File: config.mk
export PLATFORM = ihp-sg13g2
export DESIGN_NAME = mem_arbiter
export DESIGN_NICKNAME = d
export VERILOG_FILES = /design/src/rtl/mem_arbiter.sv
export SDC_FILE = /design/constraint.sdc
export NUM_CORES = 1
export LEC_CHECK = 0
export BUFFER_PORTS_ARGS = -buffer_cell sg13g2_buf_4
export CORE_UTILIZATION = 30
export DETAILED_ROUTE_END_ITERATION = 10
export PLACE_DENSITY = 0.7
export SLEW_MARGIN = 15
export SYNTH_ARGS = -nofsm -noshare
export SYNTH_HDL_FRONTEND = slang
export SYNTH_SLANG_ARGS = --single-unit
File: constraint.sdc
create_clock -name clk -period 1.98 [get_ports clk]
set_input_delay 0.099 -clock clk [delete_from_list [all_inputs] [get_ports clk]]
set_output_delay 0.099 -clock clk [all_outputs]
set_load 0.02 [all_outputs]
File: src/rtl/mem_arbiter.sv
// rtl/mem_arbiter.sv - single-port RAM arbiter between CPU data port and write-only loader
module mem_arbiter (
   input  logic        clk,
   input  logic        rst,
   input  logic [2:0]  cpu_mem_op,
   input  logic [31:0] cpu_addr,
   input  logic [31:0] cpu_wdata,
   output logic [31:0] cpu_rdata,
   output logic        cpu_stall,
   input  logic        ld_req,
   input  logic [13:0] ld_addr,
   input  logic [31:0] ld_wdata,
   output logic        ld_ack,
   output logic [15:0] ld_count,
   output logic        ram_en,
   output logic        ram_we,
   output logic [13:0] ram_addr,
   output logic [31:0] ram_wdata,
   input  logic [31:0] ram_rdata
);

   // Shared MEM op codes; any other value behaves as NOP.
   localparam logic [2:0] MEM_NOP_OP = 3'd0;
   localparam logic [2:0] MEM_LW_OP  = 3'd1;
   localparam logic [2:0] MEM_SW_OP  = 3'd2;

   localparam logic GRANT_CPU = 1'b0;
   localparam logic GRANT_LD  = 1'b1;

   typedef enum logic {
      IDLE    = 1'b0,
      RD_WAIT = 1'b1
   } state_t;

   state_t      state;
   state_t      state_next;
   logic        last_grant;
   logic [15:0] count_q;

   logic        cpu_is_lw;
   logic        cpu_is_sw;
   logic        cpu_pend;
   logic        ld_pend;
   logic        grant_cpu;
   logic        grant_ld;
   logic        unused_addr_bits;

   // Only the word-select bits of the CPU byte address reach the RAM.
   assign unused_addr_bits = &{1'b0, cpu_addr[31:16], cpu_addr[1:0]};

   assign cpu_is_lw = (cpu_mem_op == MEM_LW_OP);
   assign cpu_is_sw = (cpu_mem_op == MEM_SW_OP);

   // Requests are only considered in IDLE; RD_WAIT owns the cycle for load return.
   assign cpu_pend  = !rst && (state == IDLE) && (cpu_is_lw || cpu_is_sw);
   assign ld_pend   = !rst && (state == IDLE) && ld_req;

   // On a tie the requester that lost last time wins.
   assign grant_cpu = cpu_pend && (!ld_pend || (last_grant == GRANT_LD));
   assign grant_ld  = ld_pend && (!cpu_pend || (last_grant == GRANT_CPU));

   // The counter register is still X before the first reset edge, so hide it during reset.
   assign ld_count  = rst ? 16'h0000 : count_q;

   // State register.
   always_ff @(posedge clk) begin
      if (rst) begin
         state <= IDLE;
      end else begin
         state <= state_next;
      end
   end

   // Next-state logic: a granted load spends exactly one cycle waiting for RAM data.
   always_comb begin
      state_next = state;
      case (state)
         IDLE:    if (grant_cpu && cpu_is_lw) state_next = RD_WAIT;
         RD_WAIT: state_next = IDLE;
         default: state_next = IDLE;
      endcase
   end

   // Output logic: drive the RAM for the granted requester and stall an ungranted CPU.
   always_comb begin
      cpu_rdata = 32'h0;
      cpu_stall = 1'b0;
      ld_ack    = 1'b0;
      ram_en    = 1'b0;
      ram_we    = 1'b0;
      ram_addr  = 14'h0;
      ram_wdata = 32'h0;
      if (!rst) begin
         if (state == RD_WAIT) begin
            cpu_rdata = ram_rdata;
         end else begin
            if (grant_cpu) begin
               ram_en   = 1'b1;
               ram_addr = cpu_addr[15:2];
               if (cpu_is_sw) begin
                  ram_we    = 1'b1;
                  ram_wdata = cpu_wdata;
               end else begin
                  cpu_stall = 1'b1;
               end
            end
            if (grant_ld) begin
               ram_en    = 1'b1;
               ram_we    = 1'b1;
               ram_addr  = ld_addr;
               ram_wdata = ld_wdata;
               ld_ack    = 1'b1;
            end
            if (cpu_pend && !grant_cpu) begin
               cpu_stall = 1'b1;
            end
         end
      end
   end

   // Remember who was granted so the next tie goes the other way.
   always_ff @(posedge clk) begin
      if (rst) begin
         last_grant <= GRANT_CPU;
      end else if (grant_ld) begin
         last_grant <= GRANT_LD;
      end else if (grant_cpu) begin
         last_grant <= GRANT_CPU;
      end
   end

   // Count accepted loader writes, saturating at all-ones.
   always_ff @(posedge clk) begin
      if (rst) begin
         count_q <= 16'h0000;
      end else if (grant_ld && (count_q != 16'hFFFF)) begin
         count_q <= count_q + 16'd1;
      end
   end

endmodule

==> results.ini, run 1 <==
[power]
switchingPower_mw = 0.214
netSwitchingFraction = 0.212
seq_power_share = 0.495
vdd_drop_max_v = 0.00151
power_density_nw_per_um2 = 149
pwr-share-comb = 0.330
p_int_mw = 0.795
pwr-share-clk = 0.176
leakagePower_nw = 310

[worst_setup_path]
crit_path_end = ram_wdata[30]
crit_start = state
worst-setup-path-type = reg2out
r2r_start = state
cp.arrival_ns = 1.52
critPathCaptureType = output port
cp_max_fo = 8
crit_path_start_kind = register
required_ns = 1.88
timing.rr.end = count_q[5]
ff2ff_path_depth = 8
r2r_setup_slack_ns = 0.74

[global_route]
grt_max_degree = 9
grt_pass1_vias = 2840
antenna_found_initial = 0
grt_use_total = 0.0990
grt-ovfl-total = 0
grt_pass1_wl_microns = 21000

[sta]
setup-tns-final_ns = 0
drv_fanout = 0
fin_crit_sh = 0.819
slew_headroom = 0.865
worst_pin_slew_ns = 0.339
fin_crit_ns = 1.62
setup_viol = 0
fin_skew_ns = 0.00274
fmax_mhz = 616
finalHoldViolations = 0
rsz0062_at_grt = false
drv_slew = 0

[clock_tree]
cts_root_buffer = buf_4
postCtsSetupBuffers = 0
clk_path_buf_depth = 2
htree_num_levels = 2
clk_pin_slew_ns = 0.04
clk_latency_ns = 0.18
cts_tree = done
cts-resized-gates = 0
clock_sinks = 18
ctsHoldBuffers = 0
numCtsBuffers = 5

[synthesis]
yosysTopAreaCell = dfrbpq_1
synth-seq-area-share = 0.269
synth_top_area_frac = 0.269
syn_inst = 275
synth_area_per_cell_sq_um = 11.9
yosys_warnings = 1
synth_cell_type_count = 32
netlist_top_cells_area = dfrbpq_1 27%, a22oi_1 15%, and2_1 10%, inv_1 9.3%, nor2b_1 4.2%
yosys_register_bits = 18
synth_area_sq_um = 3280

[placed_design]
place_area_sq_um = 6660
gp_congestion = 0.641
hpwl_microns = 12900
place.port_buffers = 227

[floorplan]
core-area_sq_um = 10600
die-area_sq_um = 19500
rows = 27
start_util = 0.309
die_w_microns = 140
tapCellCount = 0
io_pins = 246
die_y_microns = 140

[finish]
nFillCells = 571
layout-drive-gt1-share = 0.449
syn_to_final_growth_pct = 106
diodes = 0
design_area_sq_um = 6750
layout.nets = 680

[min_path]
hold_class = in2reg

[detailed_routing]
dr.pass1.iters = 4
dr_wl_metal4_microns = 223
via_per_inst = 5.00
vias = 2660
wl_microns = 14200
drtIter0Drc = 152
ant_nets = 0
metal2_length_microns = 7660
wl_metal3_microns = 6310
drc = 0
top_layer_used = Metal5
wl_per_cell_microns = 26.7

[run_status]
status = finished clean

[job]
maxCapViolations = 0

## state kept, by name, indices dropped and copies added (netlist names)
name	count
count_q	16
state	1
last_grant	1
## layer usage
layer	GRT usage	up-vias
Metal4	0	2
Metal2	0.252	1191
Metal1	-	1437
Metal3	0.155	30
Metal5	0	-
## layout by cell type, fill, tap and decap left out
cell type and count:
a21o_1 1, a21oi_1 9, and4_2 1, tiehi 18
inv_2 1, nand2_1 4, nor2b_1 15, buf_4 232
xnor2_1 1, nor3_1 12, or2_1 1, nor2_1 17
buf_2 1, and4_1 8, buf_1 23, nand2b_1 1
a22oi_1 46, and2_1 36, nand4_1 3, inv_1 58
nand2b_2 1, and3_1 4, nand3_1 4, or3_1 1
nor4_2 1, nor4_1 3, nor3_2 2, o21ai_1 3
or4_1 1, mux2_1 6, dfrbpq_1 18
## cells in the mapped netlist, drive strengths merged
cell,count
tiehi,1
nor2,17
and3,4
and2,36
nor2b,15
a21oi,9
nand4,3
inv,57
nor3,14
xnor2,1
a21o,1
nand3,4
or3,1
or2,1
nand2,4
or4,1
mux2,6
buf,18
dfrbpq,18
and4,9
o21ai,3
nor4,4
a22oi,46
nand2b,2
## worst min-delay path by stage
| stage | start | end | slack (ns) | cells past startpoint |
|---|---|---|---|---|
| floorplan | cpu_mem_op[1] | state | 0.16 | 1 |
| detailed placement | cpu_mem_op[1] | state | 0.25 | 2 |
| CTS | cpu_mem_op[1] | state | 0.05 | 2 |
| global placement | cpu_mem_op[1] | state | 0.25 | 2 |
| global route | cpu_mem_op[1] | state | 0.05 | 2 |
| finish | cpu_mem_op[1] | state | 0.06 | 2 |
## cell type report
cell class                 count  area (sq um)  area share
inverter                      57           312      0.0462
clock inverter                 2          10.9     0.00161
sequential                    18           882       0.131
multi-input combinational    181          1870       0.277
tie                           18           131      0.0194
timing repair buffer         251          3470       0.514
clock buffer                   5          72.6      0.0108
## cells by family (layout without fill, tap and decap cells)
| group | after synthesis | in the layout | share of synthesized area |
|---|---|---|---|
| simple gates | 115 | 115 | 0.343 |
| buf+inv | 75 | 315 | 0.159 |
| compound gates | 59 | 59 | 0.189 |
| flops | 18 | 18 | 0.269 |
| mux | 6 | 6 | 0.0332 |
| other cells | 1 | 18 | 0.00221 |
| xor+xnor | 1 | 1 | 0.00443 |
## power by group through the flow
| stage | logic [mW] | registers, mW | clock network [mW] |
|---|---|---|---|
| 6_report | 0.332 | 0.499 | 0.177 |
| 5_1_grt | 0.355 | 0.499 | 0.207 |
| 4_1_cts | 0.333 | 0.499 | 0.187 |
| 3_3_place_gp | 0.325 | 0.505 | 0 |
| 2_1_floorplan | 0.107 | 0.504 | 0 |
| 3_5_place_dp | 0.332 | 0.505 | 0 |
## worst max-delay path: stages, from the launching register on
cell and delay, ns:
dfrbpq_1 0.21, or4_1 0.26, nor3_2 0.23, buf_2 0.20, buf_1 0.18, a22oi_1 0.10
inv_1 0.05, buf_4 0.10
## through the flow
| stage | instances | setup slack (ns) | hold slack (ns) | total power [mW] | utilization |
|---|---|---|---|---|---|
| 2_1_floorplan | 292 | 0.878 | 0.157 | 0.611 | - |
| 3_3_place_gp | 525 | 0.613 | 0.252 | 0.830 | 0.627 |
| 3_5_place_dp | 525 | 0.592 | 0.253 | 0.837 | 0.627 |
| 4_1_cts | 532 | 0.376 | 0.0510 | 1.02 | 0.635 |
| 5_1_grt | 532 | 0.255 | 0.0537 | 1.06 | 0.635 |
| 6_report | 532 | 0.358 | 0.0604 | 1.01 | 0.635 |
(Power assumes the default switching activity.)
==> inputs of run 2 (changes only) <==
==> constraint.sdc (replaced) <==
create_clock -name clk -period 1.5 [get_ports clk]
set_input_delay 0.075 -clock clk [delete_from_list [all_inputs] [get_ports clk]]
set_output_delay 0.075 -clock clk [all_outputs]
set_load 0.02 [all_outputs]
==> run 2 against run 1 <==
Against the previous run: worst hold slack lost 0.033 ns; critical endpoint is now ram_addr[6]; die area did not move; register-to-register slack lost 0.47 ns; largest cell class unchanged; clock power up 37%; non-clock buffer count is 5 higher; clock skew rose by 0.00052 ns; sequential cell count stayed put.
==> results.ini, run 2 (synthesis gave the netlist of run 1 again) <==
[run_status]
status = finished clean

[worst_setup_path]
r2r_start = count_q[13]
timing.rr.end = count_q[1]
cp_max_fo = 8
required_ns = 1.42
crit_start = state
crit_path_end = ram_addr[6]
worst-setup-path-type = reg2out
crit_path_start_kind = register
ff2ff_path_depth = 5
cp.arrival_ns = 1.32
critPathCaptureType = output port
r2r_setup_slack_ns = 0.27

[detailed_routing]
drtIter0Drc = 134
wl_microns = 14200
drc = 0
wl_per_cell_microns = 26.5
ant_nets = 0
dr.pass1.iters = 4
via_per_inst = 4.90
vias = 2632

[global_route]
grt-ovfl-total = 0
grt_pass1_vias = 2857
antenna_found_initial = 0
grt_pass1_wl_microns = 20600
grt_max_degree = 9
grt_use_total = 0.0975

[finish]
layout_common_cells = 232 x buf_4, 58 x inv_1, 46 x a22oi_1
layout-drive-gt1-share = 0.462
largest_register_ffs = 16
diodes = 0
design_area_sq_um = 6820
fin_util = 0.641
layout.nets = 685
final_cells = 537
top_regs = count_q x16, last_grant x1, state x1
layout.cells.most_common = buf_4
syn_to_final_growth_pct = 108
multiInputGateArea_sq_um = 1870
regMostFlops = count_q
ff_latch_area_sq_um = 882
nFillCells = 582

[power]
power_density_nw_per_um2 = 197
leakagePower_nw = 304
vdd_drop_max_v = 0.00235

[min_path]
hp-start = cpu_mem_op[1]
hold_class = in2reg
min_path_cells = 2

[sta]
setup_viol = 0
drv_slew = 0
fin_skew_ns = 0.00326
slew_headroom = 0.916
fin_crit_sh = 0.932
drv_fanout = 0
fmax_mhz = 716
holdWs_ns = 0.0273
worst_pin_slew_ns = 0.211
setup-tns-final_ns = 0
fin_crit_ns = 1.40
finalHoldViolations = 0
rsz0062_at_grt = true

[placed_design]
gp_congestion = 0.640
hpwl_microns = 12800
place.port_buffers = 227
place_area_sq_um = 6720
dp.cells = 530

[floorplan]
tapCellCount = 0
io_pins = 246
die_y_microns = 140
die-area_sq_um = 19500
rows = 27
start_util = 0.309
core-area_sq_um = 10600
die_w_microns = 140

[clock_tree]
cts_tree = done
clock_sinks = 18
htree_num_levels = 2
cts_root_buffer = buf_4
numCtsBuffers = 5
clk_path_buf_depth = 2
clk_pin_slew_ns = 0.04
ctsHoldBuffers = 0
clk_latency_ns = 0.19
postCtsSetupBuffers = 0

[job]
maxCapViolations = 0

==> run 2: changes by cell type in the layout (fill, tap and decap cells not counted) <==
cell    before  now
buf_2        1    8
buf_1       23   20
buf_8        0    1
nor2_1      17   16
nor2_2       0    1
==> run 2: critical path, cell delays in order, from the launching register on <==
cell	delay [ns]
dfrbpq_1	0.22
nor2_1	0.10
nand2_1	0.06
nand2b_2	0.13
inv_2	0.09
buf_2	0.11
buf_1	0.16
a22oi_1	0.11
inv_1	0.05
buf_4	0.10
==> run 2: how the worst min path moves through the flow <==
stage / to / slack, ns
finish: state / 0.03
global route: state / 0.02
CTS: state / 0.03
detailed placement: state / 0.23
global placement: state / 0.23
floorplan: state / 0.13
==> run 2: area by class of cell <==
class | count | share of cell area
Timing Repair Buffer | 256 | 0.519
Multi-Input combinational cell | 181 | 0.275
Sequential cell | 18 | 0.129
Inverter | 57 | 0.0458
Tie cell | 18 | 0.0192
Clock buffer | 5 | 0.0106
Clock inverter | 2 | 0.00160
==> run 2: timing repair <==
| action | in CTS | in global routing |
|---|---|---|
| setup endpoints to repair | 0 | 36 |
| hold endpoints to repair | 0 | 0 |
| resized for setup | 0 | 6 |
==> run 2: routing by layer <==
| metal | global-route usage | vias up | routed length, microns |
|---|---|---|---|
| Metal3 | 0.156 | 37 | 6340 |
| Metal5 | 0 | - | 0 |
| Metal4 | 0 | 0 | 144 |
| Metal2 | 0.245 | 1148 | 7730 |
| Metal1 | - | 1447 | - |
==> run 2: metrics by stage <==
| stage | worst slack (ns) | power [mW] |
|---|---|---|
| floorplan | 0.398 | 0.806 |
| global placement | 0.288 | 1.10 |
| detailed placement | 0.270 | 1.11 |
| CTS | 0.0449 | 1.35 |
| global route | -0.0262 | 1.41 |
| finish | 0.102 | 1.35 |
==> run 2: report_power, final <==
part           switching [mW]  total (mW)  internal, mW
registers             0.00341       0.659         0.655
clock network           0.117       0.243         0.126
logic                   0.172       0.444         0.272
total                   0.292        1.35          1.05
